## config.mk

```make
export PLATFORM = asap7
export DESIGN_NAME = cheri_data_sram_responder
export DESIGN_NICKNAME = d
export VERILOG_FILES = /design/src/rtl/cheri_data_sram_responder.sv
export SDC_FILE = /design/constraint.sdc
export NUM_CORES = 1
export LEC_CHECK = 0
export BUFFER_PORTS_ARGS = -buffer_cell BUFx4_ASAP7_75t_R
export CAP_MARGIN = 10
export CORE_ASPECT_RATIO = 1.2
export CORE_UTILIZATION = 30
export CORNER = BC
export DETAILED_ROUTE_END_ITERATION = 8
export PLACE_DENSITY = 0.84
export SYNTH_ARGS = -nofsm -noshare
export SYNTH_HDL_FRONTEND = slang
export SYNTH_SLANG_ARGS = --single-unit
```

## constraint.sdc

```tcl
# times in ps, capacitances in fF
create_clock -name clk_i -period 250 [get_ports clk_i]
set_clock_uncertainty 10 [all_clocks]
set_input_delay 25 -clock clk_i [delete_from_list [all_inputs] [get_ports clk_i]]
set_output_delay 25 -clock clk_i [all_outputs]
set_load 5 [all_outputs]
```

## src/rtl/cheri_data_sram_responder.sv

```systemverilog
// Tagged-word data-port responder: grants core load/store requests, drives a single-port
// 33-bit SRAM, clears capability tags on ordinary stores and returns in-order responses.
module cheri_data_sram_responder #(
  parameter logic [31:0] AddrBase       = 32'h200f_0000,
  parameter logic [31:0] AddrSize       = 32'h0001_0000,
  parameter int unsigned SramAw         = 14,
  parameter int unsigned ReadLatency    = 1,
  parameter int unsigned MaxOutstanding = 2
) (
  input  logic              clk_i,
  input  logic              rst_i,
  input  logic              data_req_i,
  output logic              data_gnt_o,
  input  logic              data_we_i,
  input  logic              data_is_cap_i,
  input  logic [3:0]        data_be_i,
  input  logic [31:0]       data_addr_i,
  input  logic [32:0]       data_wdata_i,
  output logic              data_rvalid_o,
  output logic [32:0]       data_rdata_o,
  output logic              data_err_o,
  input  logic              stall_i,
  output logic              sram_cs_o,
  output logic              sram_we_o,
  output logic [SramAw-1:0] sram_addr_o,
  output logic [32:0]       sram_wmask_o,
  output logic [32:0]       sram_wdata_o,
  input  logic [32:0]       sram_rdata_i
);

  localparam int unsigned CntW = $clog2(MaxOutstanding + 1);

  typedef struct packed {
    logic vld;
    logic err;
    logic is_cap;
    logic we;
  } rsp_meta_t;

  rsp_meta_t [ReadLatency-1:0] meta_q, meta_d;
  logic [CntW-1:0]             out_cnt_q, out_cnt_d;

  logic [31:0] offset;
  logic        in_range, cap_bad, req_err;
  logic        rsp_now, has_room, accept, sram_wr;
  rsp_meta_t   rsp;
  logic [32:0] rsp_data;

  assign rsp     = meta_q[ReadLatency-1];
  assign rsp_now = rsp.vld;

  // Room check credits the response leaving this cycle; depends only on state.
  assign has_room = (out_cnt_q - CntW'(rsp_now)) < CntW'(MaxOutstanding);

  assign offset   = data_addr_i - AddrBase;
  assign in_range = offset < AddrSize;
  assign cap_bad  = data_is_cap_i & ((data_addr_i[1:0] != 2'b00) | (data_be_i != 4'hF));
  assign req_err  = ~in_range | cap_bad;

  assign data_gnt_o = data_req_i & ~stall_i & ~rst_i & has_room;
  assign accept     = data_gnt_o;

  assign sram_cs_o    = accept & ~req_err;
  assign sram_wr      = sram_cs_o & data_we_i;
  assign sram_we_o    = sram_wr;
  assign sram_addr_o  = sram_cs_o ? offset[SramAw+1:2] : '0;
  assign sram_wmask_o = sram_wr ? {1'b1, {8{data_be_i[3]}}, {8{data_be_i[2]}},
                                         {8{data_be_i[1]}}, {8{data_be_i[0]}}} : '0;
  // Ordinary stores always write the tag bit as zero, even for partial writes.
  assign sram_wdata_o = sram_wr ? {data_is_cap_i & data_wdata_i[32], data_wdata_i[31:0]} : '0;

  always_comb begin
    meta_d           = meta_q;
    meta_d[0].vld    = accept;
    meta_d[0].err    = req_err;
    meta_d[0].is_cap = data_is_cap_i;
    meta_d[0].we     = data_we_i;
    for (int i = 1; i < ReadLatency; i++) begin
      meta_d[i] = meta_q[i-1];
    end
  end

  always_comb begin
    out_cnt_d = out_cnt_q;
    if (accept && !rsp_now) begin
      out_cnt_d = out_cnt_q + CntW'(1);
    end else if (!accept && rsp_now) begin
      out_cnt_d = out_cnt_q - CntW'(1);
    end
  end

  always_ff @(posedge clk_i or posedge rst_i) begin
    if (rst_i) begin
      meta_q    <= '0;
      out_cnt_q <= '0;
    end else begin
      meta_q    <= meta_d;
      out_cnt_q <= out_cnt_d;
    end
  end

  // SRAM read data arrives one cycle after select, then rides along with its entry.
  if (ReadLatency == 1) begin : g_lat1
    assign rsp_data = sram_rdata_i;
  end else begin : g_latn
    logic [ReadLatency-1:1][32:0] data_q, data_d;

    always_comb begin
      data_d    = data_q;
      data_d[1] = sram_rdata_i;
      for (int i = 2; i < ReadLatency; i++) begin
        data_d[i] = data_q[i-1];
      end
    end

    always_ff @(posedge clk_i or posedge rst_i) begin
      if (rst_i) begin
        data_q <= '0;
      end else begin
        data_q <= data_d;
      end
    end

    assign rsp_data = data_q[ReadLatency-1];
  end

  assign data_rvalid_o = rsp.vld;
  assign data_err_o    = rsp.vld & rsp.err;
  assign data_rdata_o  = (rsp.vld & ~rsp.err & ~rsp.we)
                         ? (rsp.is_cap ? rsp_data : {1'b0, rsp_data[31:0]})
                         : '0;

endmodule

```

==> impl_results.md, run 1 <==
* Number of cells in the finished layout apart from fillers at 430
* Number of synthesis warnings at 1
* Worst Setup Slack, final at roughly 7 ps
* Detailed-route wire length per cell at 1.98 um
* Detailed-route DRC error count at 0
* M2 routing resource usage after global routing at 0.199
* Post-route setup TNS at 0 ps
* Maximum number of pins on one net before global-route repair at 40
* Path type of the worst min-delay path: in -> async
* Cell count after placement at between 400 and 500
* Startpoint-to-endpoint class of the critical path: in -> out
* Largest stage delay, worst path at 35 ps
* Number of filler cells placed in the layout at between 200 and 300
* Mean cell area of the mapped netlist at 0.0974 um2
* Required @ worst endpoint at between 200 and 250 ps
* Setup-failing EPs final at 0
* Routability Congestion at 0.607
* Width of the chip at 8.80 um
* Largest fanout of any net on the critical path at 26
* DRT iter0 DRCs at 26
* Result of the run: finished with violations
* Clock-pin slew on the worst setup and hold paths at about 8.5 ps
* Number of buffers created by CTS at 3
* # clock sinks at 6
* Count of nets after finishing at slightly below 500
* Reported leakage power at about 31 nW
* Via count normalized by instance count at around 5.7
* Global-route track usage on M4 at 0.120
* Post-synth top flop: DFFASRHQNx1
* Cell chosen for the clock root: BUFx2
* Number of top-level pins at 226
* Max-cap violation count at 0
* Final Routed Wirelength at roughly 850 um
* H-tree depth at 1
* Share of flip-flops with an asynchronous set or reset after synthesis at 1.00
* Die area at 89.4 um2
* First-pass iteration count of the detailed router at 3
* Number of placement rows at 29
* Share of final-layout standard cells stronger than drive strength 1 at 0.763
* Power per cell area at 3710 nW/um2
* Setup slack, reg-to-reg at ~75 ps
* Core box area at ~53 um2
* Total global-route track usage at 0.112
* Shortest clock period the worst path allows after layout at 243 ps
* Area Overhead vs Synth at 139%
* Number of slew-limit violations in the final report at 0
* Pre-CTS setup slack at roughly 9.5 ps
* Portion of the clock cycle consumed by the worst path in the final layout at 0.972
* Overall power after layout at ~0.15 mW
* Length in cells of the worst reg-to-reg path at 6
* Count of final hold-check violations at 2
* Slowest CP cell: OR5x1
* Worst slew margin relative to its limit at 0.813
* Source-to-sink clock delay at the later pin of the worst-skew pair at around 26 ps
* # port buffers at about 230
* Final worst hold slack at -0.159 ps
* Startpoint of the worst register-to-register path: out_cnt_q[1]
* Cell variety after synth at 20
* Global routing M3 resource utilization at 0.196
* Fraction of the yosys area taken by sequential cells at 0.137
* Antenna viol nets, final at 0
* CP endpoint kind: primary output
* Netlist area before placement at roughly 17 um2
* Clock tree from TritonCTS: done
* Initial Util at 0.315
* Maximum frequency from static timing analysis at ~4.1 GHz
* Most used routing layer: M2
* Violated checks: hold timing
* Post-synthesis instance total at around 170
* CP Cell Sequence: BUFx4, OR4x1, OR5x1, AOI211x1, BUFx6f, BUFx6f, AND4x1, BUFx4
* VDD IR max at between 1500 and 2000 uV
* Beginning of the critical path: data_addr_i[25]
* Vias at around 2,400
* First-pass GRT wire length at around 1200 um
* Endpoint arrival time on the critical path at a little over 200 ps
* Vias in the first global route at ~2,400
* Global route overflow at 0
* Startpoint type of the worst setup path: primary input
* RSZ-0062 raised after global routing: no
* Chip height at 10.2 um
* DPL Wire Length at just under 800 um
* Clock Path Buffers at 2
* Slew @ Worst Pin at about 60 ps
* Number of inserted diodes at 0
* Number of flip-flops and latches in the synthesized netlist at 6
==> metrics by stage <==
stage / cell area [um2] / utilization
floorplan: 16.9 / -
global placement: 39.1 / 0.740
detailed placement: 39.1 / 0.740
CTS: 39.7 / 0.752
global route: 39.8 / 0.753
finish: 39.8 / 0.753
==> registers in the layout, summed over array words and instances (netlist names) <==
register,flops
out_cnt_q,2
data_rvalid_o,1
meta_q,3
==> synth_stat cells, types with 2 or more instances <==
library cell   n  area [um2]
OR2x2          2       0.175
OR3x1          2       0.175
NOR2x1         2       0.175
INVx1          7       0.306
AND2x2        34        2.97
AOI21x1        2       0.233
DFFASRHQNx1    6        2.27
OR4x1          3       0.306
NAND2x1        4       0.350
AND4x1        36        3.67
BUFx2         47        3.43
XNOR2x2        2       0.321
AND3x1        17        1.49
==> where the power goes <==
group          switching, mW  internal [mW]
clock network         0.0117         0.0159
logic                 0.0228         0.0625
registers            0.00155         0.0334
==> cell usage in the layout, fill, tap and decap left out, drive strengths merged <==
| master | instances |
|---|---|
| OA211 | 1 |
| AO21 | 1 |
| OAI21 | 1 |
| INV | 7 |
| AND5 | 1 |
| AND4 | 36 |
| TIEHI | 6 |
| NOR2 | 2 |
| OR3 | 2 |
| BUF | 243 |
| AOI211 | 1 |
| AND3 | 17 |
| OR5 | 1 |
| XNOR2 | 2 |
| AOI21 | 2 |
| OR4 | 3 |
| AND2 | 34 |
| DFFASRHQN | 6 |
| OR2 | 2 |
| NAND2 | 4 |
==> per-layer routing <==
| layer | vias up | share of wire | routed length [um] |
|---|---|---|---|
| M1 | 965 | - | - |
| M2 | 1121 | 0.30 | 259 |
| M3 | 285 | 0.38 | 325 |
| M4 | 73 | 0.24 | 204 |
| M5 | 0 | 0.072 | 61 |
| M6 | 0 | 0 | 0 |
| M7 | - | 0 | 0 |
==> worst max-delay path, delay by kind of cell <==
family / cells / cell delay [ps]
buffers and inverters: 4 / 77
AND/OR/NAND/NOR: 3 / 85
AO/OA/AOI/OAI: 1 / 14
==> final cells by class <==
| type | instances | area (um2) | share of cell area |
|---|---|---|---|
| Timing Repair Buffer | 240 | 24.4 | 0.614 |
| Multi-Input combinational cell | 110 | 10.6 | 0.267 |
| Clock buffer | 3 | 0.219 | 0.00549 |
| Tie cell | 6 | 0.262 | 0.00659 |
| Inverter | 7 | 0.306 | 0.00769 |
| Sequential cell | 6 | 2.27 | 0.0571 |
| Tap cell | 58 | 1.69 | 0.0425 |
==> final timing paths <==
check | to
worst max-delay path | sram_wdata_o[27]
worst min-delay path | out_cnt_q[1]
worst max register to register | out_cnt_q[0]
worst min register to register | out_cnt_q[1]
max in group asynchronous | meta_q[1]
min in group clk_i | meta_q[1]
==> repair_timing <==
action	CTS	global route
resized for setup	1	0
endpoints found under the hold margin	1	0
pin swaps	1	0
hold buffers	1	0
setup buffers	3	1
endpoints found under the setup margin	65	13
cloned	0	0
==> logic make-up (layout without fill, tap and decap cells) <==
group / count (synthesis) / count (layout) / synth area share
xor gates and xnor gates: 2 / 2 / 0.0193
buffers and inverters: 54 / 250 / 0.224
AOI/OAI and AO/OA: 6 / 6 / 0.0438
DFF: 6 / 6 / 0.137
other: 1 / 6 / 0.00263
and+or+nand+nor: 102 / 102 / 0.574
No activity file was read; power rests on OpenSTA's default activity.
==> inputs of run 2 (changes only) <==
--- a/config.mk
+++ b/config.mk
@@ -8,10 +8,10 @@
 export BUFFER_PORTS_ARGS = -buffer_cell BUFx4_ASAP7_75t_R
 export CAP_MARGIN = 10
 export CORE_ASPECT_RATIO = 1.2
-export CORE_UTILIZATION = 30
+export CORE_UTILIZATION = 27
 export CORNER = BC
 export DETAILED_ROUTE_END_ITERATION = 8
-export PLACE_DENSITY = 0.84
+export PLACE_DENSITY = 0.8
 export SYNTH_ARGS = -nofsm -noshare
 export SYNTH_HDL_FRONTEND = slang
 export SYNTH_SLANG_ARGS = --single-unit
==> constraint.sdc (replaced) <==
# times in ps, capacitances in fF
create_clock -name clk_i -period 220 [get_ports clk_i]
set_clock_uncertainty 10 [all_clocks]
set_input_delay 22 -clock clk_i [delete_from_list [all_inputs] [get_ports clk_i]]
set_output_delay 22 -clock clk_i [all_outputs]
set_load 5 [all_outputs]
==> run 2 against run 1 <==
The flow finishes with violations (setup timing). Hold slack improved by 5.5 ps. Register-to-register slack got worse by 26 ps. Final cell count increased by 3.0%. Critical path type is now reg -> out. Critical endpoint is now sram_wdata_o[32].
==> impl_results.md, run 2 (synthesis gave the netlist of run 1 again) <==
* Result of the run: finished with violations (unchanged)
* Violated checks: setup timing (was hold timing)
* End point of the critical path: sram_wdata_o[32] (was sram_wdata_o[27])
* RSZ-0062 raised after global routing: yes (was no)
* CP Cell Sequence: INVx2, OR3x1, AOI21x1, BUFx6f, BUFx3, AND5x1, BUFx6f (was BUFx4, OR4x1, OR5x1, AOI211x1, BUFx6f, BUFx6f, AND4x1, BUFx4)
* Setup-failing EPs final at 77 (was 0)
* Cell with the most instances on the worst path: BUFx6f
* First-pass GRT wire length at 1340 um (was 1240 um)
* Clock Path Buffers at 2 (unchanged)
* Critical path's top delay family: buffers and inverters (was simple AND/OR/NAND/NOR gates)
* WL M2 at 289 um (was 259 um)
* Number of buffers created by CTS at 3 (unchanged)
* Area Overhead vs Synth at 160% (was 139%)
* Detailed-route DRC error count at 0 (unchanged)
* Clock tree from TritonCTS: done (unchanged)
* Slew @ Worst Pin at 61.0 ps (was 59.8 ps)
* Cell chosen for the clock root: BUFx2 (unchanged)
* Count of final hold-check violations at 0 (was 2)
* Length in cells of the worst reg-to-reg path at 6 (unchanged)
* Number of inserted diodes at 0 (unchanged)
* Share of final-layout standard cells stronger than drive strength 1 at 0.782 (was 0.763)
* Startpoint type of the worst setup path: flip-flop (was primary input)
* Startpoint-to-endpoint class of the critical path: reg -> out (was in -> out)
* Die area at 97.2 um2 (was 89.4 um2)
* Launch point of the worst hold path: data_is_cap_i
* Number of placement rows at 31 (was 29)
* DRT iter0 DRCs at 51 (was 26)
* Initial Util at 0.279 (was 0.315)
* Number of cells in the finished layout apart from fillers at 443 (was 430)
* Number of top-level pins at 226 (unchanged)
* Setup slack, reg-to-reg at 48 ps (was 75 ps)
* Area used by sequential logic in the layout at 2.27 um2 (unchanged)
* Path type of the worst min-delay path: in -> reg (was in -> async)
* VDD IR max at 1800 uV (was 1590 uV)
* Beginning of the critical path: out_cnt_q[0] (was data_addr_i[25])
* Number of slew-limit violations in the final report at 0 (unchanged)
* Register bank with the most flops: meta_q (unchanged)
* Vias at 2,516 (was 2,444)
* Most common cell after layout, fill and taps aside: BUFx4 (unchanged)
* Number of buffers and inverters on the critical path at 4 (unchanged)
* Cell count after placement at 428 (was 422)
* First-pass iteration count of the detailed router at 4 (was 3)
* Number of flip-flops under the largest register name at 3 (unchanged)
* Antenna viol nets, final at 0 (unchanged)
* Worst Setup Slack, final at -9.07 ps (was 7.05 ps)
* Most frequent cells in the layout: BUFx4, BUFx6f, AND2x2 (was BUFx4, AND2x2, AND4x1)
* Largest stage delay, worst path at 44 ps (was 35 ps)
* Maximum frequency from static timing analysis at between 4 and 5 GHz
* Reported leakage power at 37.2 nW (was 31.1 nW)
* Total global-route track usage at 0.109 (was 0.112)
* Multi-input gate area in the final layout at 10.7 um2 (was 10.6 um2)
* Worst slew margin relative to its limit at 0.809 (was 0.813)
* M3 wire length at 343 um (was 325 um)
* CP endpoint kind: primary output (unchanged)
* End of the worst register-to-register path: out_cnt_q[0] (unchanged)
* Highest signal layer in the routed design: M5 (unchanged)
* Power per cell area at 3920 nW/um2 (was 3710 nW/um2)
* Maximum number of pins on one net before global-route repair at 40 (unchanged)
* Detail Route M4 WL at 210 um (was 204 um)
* Largest fanout of any net on the critical path at 8 (was 26)
* Source-to-sink clock delay at the later pin of the worst-skew pair at 26 ps (about the same)
* Width of the chip at 9.17 um (was 8.80 um)
* Core box area at 59.7 um2 (was 52.9 um2)
* # clock sinks at 6 (unchanged)
* Global route overflow at 0 (unchanged)
* Startpoint of the worst register-to-register path: out_cnt_q[0] (was out_cnt_q[1])
* Clock-pin slew on the worst setup and hold paths at 8 ps (was 9 ps)
* Overall power after layout at 0.170 mW (was 0.148 mW)
* Via count normalized by instance count at 5.68 (about the same)
* Final Routed Wirelength at 898 um (was 850 um)
* # port buffers at 225 (unchanged)
* Portion of the clock cycle consumed by the worst path in the final layout at 1.04
* Slowest CP cell: DFFASRHQNx1 (was OR5x1)
* Shortest clock period the worst path allows after layout at 229 ps
* H-tree depth at 1 (unchanged)
* Vias in the first global route at 2,545 (was 2,403)
* Number of filler cells placed in the layout at 320 (was 291)
* Chip height at 10.6 um (was 10.2 um)
* Endpoint arrival time on the critical path at 197 ps (was 208 ps)
* Count of cell instances traversed by the critical path at 7 (was 8)
* Count of nets after finishing at 491 (was 482)
* Routability Congestion at 0.609 (was 0.607)
* Max-cap violation count at 0 (unchanged)
* Required @ worst endpoint at 188 ps (was 215 ps)
* Detailed-route wire length per cell at 2.03 um (was 1.98 um)
* DPL Wire Length at 758 um (was 769 um)
-- run 2: worst min-delay path by stage --
stage	cells after the start	end	slack [ps]
floorplan	0	meta_q[0]	2
global placement	1	meta_q[1]	21
detailed placement	1	meta_q[1]	20
CTS	2	meta_q[1]	5
global route	2	meta_q[1]	5
finish	2	meta_q[1]	5
-- run 2: timing repair --
item,CTS,global route
resized for setup,51,40
cloned,5,1
hold buffers,2,0
endpoints found under the hold margin,7,0
setup endpoints to repair,115,95
pin swaps,7,7
setup buffers,3,1
-- run 2: metrics by stage --
step | worst slack [ps] | instance area (um2) | utilization | hold WS, ps | TNS [ps]
final | -9.07 | 43.3 | 0.726 | 5.31 | -414
after global routing | -14.8 | 43.3 | 0.726 | 5.04 | -901
after CTS | -6.82 | 42.1 | 0.705 | 4.98 | -353
after detailed placement | -10.2 | 39.6 | 0.663 | 20.5 | -563
after global placement | -9.69 | 39.6 | 0.663 | 20.6 | -526
after floorplan | -11.3 | 17.0 | - | 2.03 | -88.7
-- run 2: layout make-up --
| cell class | instances | area share |
|---|---|---|
| Clock buffer | 3 | 0.00505 |
| Multi-Input combinational cell | 110 | 0.246 |
| Tie cell | 6 | 0.00606 |
| Inverter | 7 | 0.00774 |
| Timing Repair Buffer | 249 | 0.641 |
| Tap cell | 62 | 0.0417 |
| Sequential cell | 6 | 0.0525 |
-- run 2: per-layer routing --
layer  track usage  vias up
M1               -      983
M2           0.207     1172
M3           0.182      291
M4           0.113       70
M5          0.0381        0
M6               0        0
M7               0        -
-- run 2: power breakdown --
group          internal [mW]  switching, mW  total [mW]
Clock                 0.0180         0.0131      0.0312
Sequential            0.0380        0.00222      0.0402
Combinational         0.0716         0.0268      0.0985
Total                  0.128         0.0421       0.170
-- run 2: worst reg2reg max path: cells and delay by family, from the launching register on --
kind                      cells  stage delay, ps
AOI/OAI and AO/OA             1              10
buffers and inverters         3              49
DFF                           1              44
xor gates and xnor gates      1              23
and+or+nand+nor               1              22
==> inputs of run 3 (changes only) <==
--- a/config.mk
+++ b/config.mk
@@ -11,6 +11,7 @@
 export CORE_UTILIZATION = 27
 export CORNER = BC
 export DETAILED_ROUTE_END_ITERATION = 8
+export HOLD_SLACK_MARGIN = 10.0
 export PLACE_DENSITY = 0.8
 export SYNTH_ARGS = -nofsm -noshare
 export SYNTH_HDL_FRONTEND = slang
==> run 3 against run 2 <==
The run still ends with setup timing unresolved. First-iteration DRC count decreased by 3.9%. Global-route usage up 0.12 points. Critical path type unchanged. Hold slack improved by 12 ps. Wire length up 0.56%. Non-clock buffer count is 3 higher. Power rose by 0.76%. Sequential power about the same. Critical path depth is the same. Utilization is 0.37 points higher.
==> impl_results.md, run 3 (synthesis gave the netlist of run 1 again) <==
* Result of the run: finished with violations (unchanged)
* Violated checks: setup timing (unchanged)
* Clock Path Buffers at 2 (unchanged)
* End of the worst register-to-register path: out_cnt_q[0] (unchanged)
* Finished layout cell area at 43.5 um2 (was 43.3 um2)
* Detailed-route DRC error count at 0 (unchanged)
* Startpoint-to-endpoint class of the critical path: reg -> out (unchanged)
* VDD IR max at 1790 uV (was 1800 uV)
* Vias in the first global route at 2,558 (was 2,545)
* Clock tree from TritonCTS: done (unchanged)
* Clock-pin slew on the worst setup and hold paths at 8 ps (about the same)
* Final Routed Wirelength at 903 um (was 898 um)
* Overall power after layout at 0.171 mW (was 0.170 mW)
* Count of final hold-check violations at 0 (unchanged)
* Portion of the clock cycle consumed by the worst path in the final layout at 1.04 (about the same)
* Maximum frequency from static timing analysis at 4.37 GHz (about the same)
* Count of nets after finishing at 494 (was 491)
* Max-cap violation count at 0 (unchanged)
* Pre-CTS setup slack at -10.2 ps (unchanged)
* DRT iter0 DRCs at 49 (was 51)
* Largest fanout of any net on the critical path at 8 (unchanged)
* Length in cells of the worst reg-to-reg path at 6 (unchanged)
* Post-route setup TNS at -409 ps (was -414 ps)
* Width of the chip at 9.17 um (unchanged)
* Number of placement rows at 31 (unchanged)
* Reported leakage power at 37.4 nW (was 37.2 nW)
* H-tree depth at 1 (unchanged)
* Startpoint of the worst register-to-register path: out_cnt_q[0] (unchanged)
* Register bank with the most flops: meta_q (unchanged)
* First-pass iteration count of the detailed router at 4 (unchanged)
* Number of inserted diodes at 0 (unchanged)
* Die area at 97.2 um2 (unchanged)
* Area Overhead vs Synth at 161% (was 160%)
* Source-to-sink clock delay at the later pin of the worst-skew pair at 26 ps (about the same)
* Final worst hold slack at 17.8 ps (was 5.31 ps)
* Hold Path Stages at 3 (was 2)
* Share of final-layout standard cells stronger than drive strength 1 at 0.784 (was 0.782)
* Required @ worst endpoint at 188 ps (about the same)
* Shortest clock period the worst path allows after layout at 229 ps (about the same)
* Most common cell after layout, fill and taps aside: BUFx4 (unchanged)
* Antenna viol nets, final at 0 (unchanged)
* First-pass GRT wire length at 1350 um (was 1340 um)
* Core box area at 59.7 um2 (unchanged)
* Via count normalized by instance count at 5.75 (was 5.68)
* CP endpoint kind: primary output (unchanged)
* Cell chosen for the clock root: BUFx2 (unchanged)
* Number of filler cells placed in the layout at 318 (was 320)
* Total global-route track usage at 0.110 (was 0.109)
* Detailed-route wire length per cell at 2.02 um (was 2.03 um)
* Worst Setup Slack, final at -8.65 ps (was -9.07 ps)
* Chip height at 10.6 um (unchanged)
* Setup slack, reg-to-reg at 48 ps (about the same)
* Maximum number of pins on one net before global-route repair at 40 (unchanged)
* Initial Util at 0.279 (unchanged)
* Slew @ Worst Pin at 59.3 ps (was 61.0 ps)
* Startpoint type of the worst setup path: flip-flop (unchanged)
* Number of buffers created by CTS at 3 (unchanged)
* Most frequent cells in the layout: BUFx4, BUFx6f, AND2x2 (unchanged)
* Number of slew-limit violations in the final report at 0 (unchanged)
* # clock sinks at 6 (unchanged)
* Power per cell area at 3930 nW/um2 (was 3920 nW/um2)
* Setup-failing EPs final at 75 (was 77)
* Number of flip-flops under the largest register name at 3 (unchanged)
* Path type of the worst min-delay path: in -> reg (unchanged)
* Launch point of the worst hold path: data_is_cap_i (unchanged)
* Placed cell area at 39.6 um2 (unchanged)
* Number of top-level pins at 226 (unchanged)
* Worst slew margin relative to its limit at 0.815 (was 0.809)
* Endpoint arrival time on the critical path at 197 ps (about the same)
* DPL Wire Length at 758 um (unchanged)
* # port buffers at 225 (unchanged)
* RSZ-0062 raised after global routing: yes (unchanged)
* Routability Congestion at 0.609 (unchanged)
* Vias at 2,564 (was 2,516)
* Global route overflow at 0 (unchanged)
* Hold path endpoint: meta_q[1] (unchanged)
## run 3: cell count changes in the layout (fill, tap and decap cells not counted), sizes merged
| cell | before | now |
|---|---|---|
| BUF | 252 | 255 |
## run 3: report_power, final
group          total (mW)  internal (mW)  switching (mW)  leakage (nW)
clock network      0.0312         0.0180          0.0132         0.130
registers          0.0402         0.0380         0.00223         0.724
logic              0.0997         0.0725          0.0271          36.5
total               0.171          0.129          0.0425          37.4
## run 3: worst max-delay path by stage
| stage | start | endpoint | slack (ps) | cells past startpoint |
|---|---|---|---|---|
| after CTS | out_cnt_q[0] | sram_wdata_o[7] | -7 | 7 |
| after detailed placement | data_addr_i[25] | sram_wmask_o[7] | -10 | 7 |
| final | out_cnt_q[0] | sram_wdata_o[32] | -9 | 7 |
| after global routing | out_cnt_q[0] | sram_wdata_o[32] | -14 | 7 |
| after global placement | data_addr_i[25] | sram_wdata_o[29] | -10 | 8 |
| after floorplan | data_addr_i[25] | sram_wmask_o[25] | -11 | 6 |
## run 3: area by class of cell
type / instances / area [um2] / share of cell area
Multi-Input combinational cell: 110 / 10.7 / 0.245
Tap cell: 62 / 1.81 / 0.0415
Inverter: 7 / 0.335 / 0.00770
Clock buffer: 3 / 0.219 / 0.00502
Tie cell: 6 / 0.262 / 0.00603
Timing Repair Buffer: 252 / 28.0 / 0.642
Sequential cell: 6 / 2.27 / 0.0522
## run 3: routing by layer
layer  wire (um)  part of all wire  up-vias  track usage
M7             0                 0        -            0
M6             0                 0        0            0
M5            53             0.059        0       0.0394
M4           208              0.23       70        0.113
M3           353              0.39      301        0.187
M2           288              0.32     1204        0.207
M1             -                 -      989            -
## run 3: what timing repair did
action,in CTS,in global routing
cloned,5,1
hold endpoints to repair,8,0
hold buffers,5,0
pin swaps,7,7
setup endpoints to repair,115,99
setup buffers,3,1
gates resized for setup,51,40
## run 3: critical path, cell delays in order, from the launching register on
cell         delay (ps)
DFFASRHQNx1          44
INVx2                 9
OR3x1                22
AOI21x1              10
BUFx6f               17
BUFx3                16
AND5x1               32
BUFx6f               16
## run 3: per-stage QoR
step,util,cells
finish,0.730,446
global route,0.730,446
CTS,0.709,444
detailed placement,0.663,428
global placement,0.663,428
floorplan,-,176
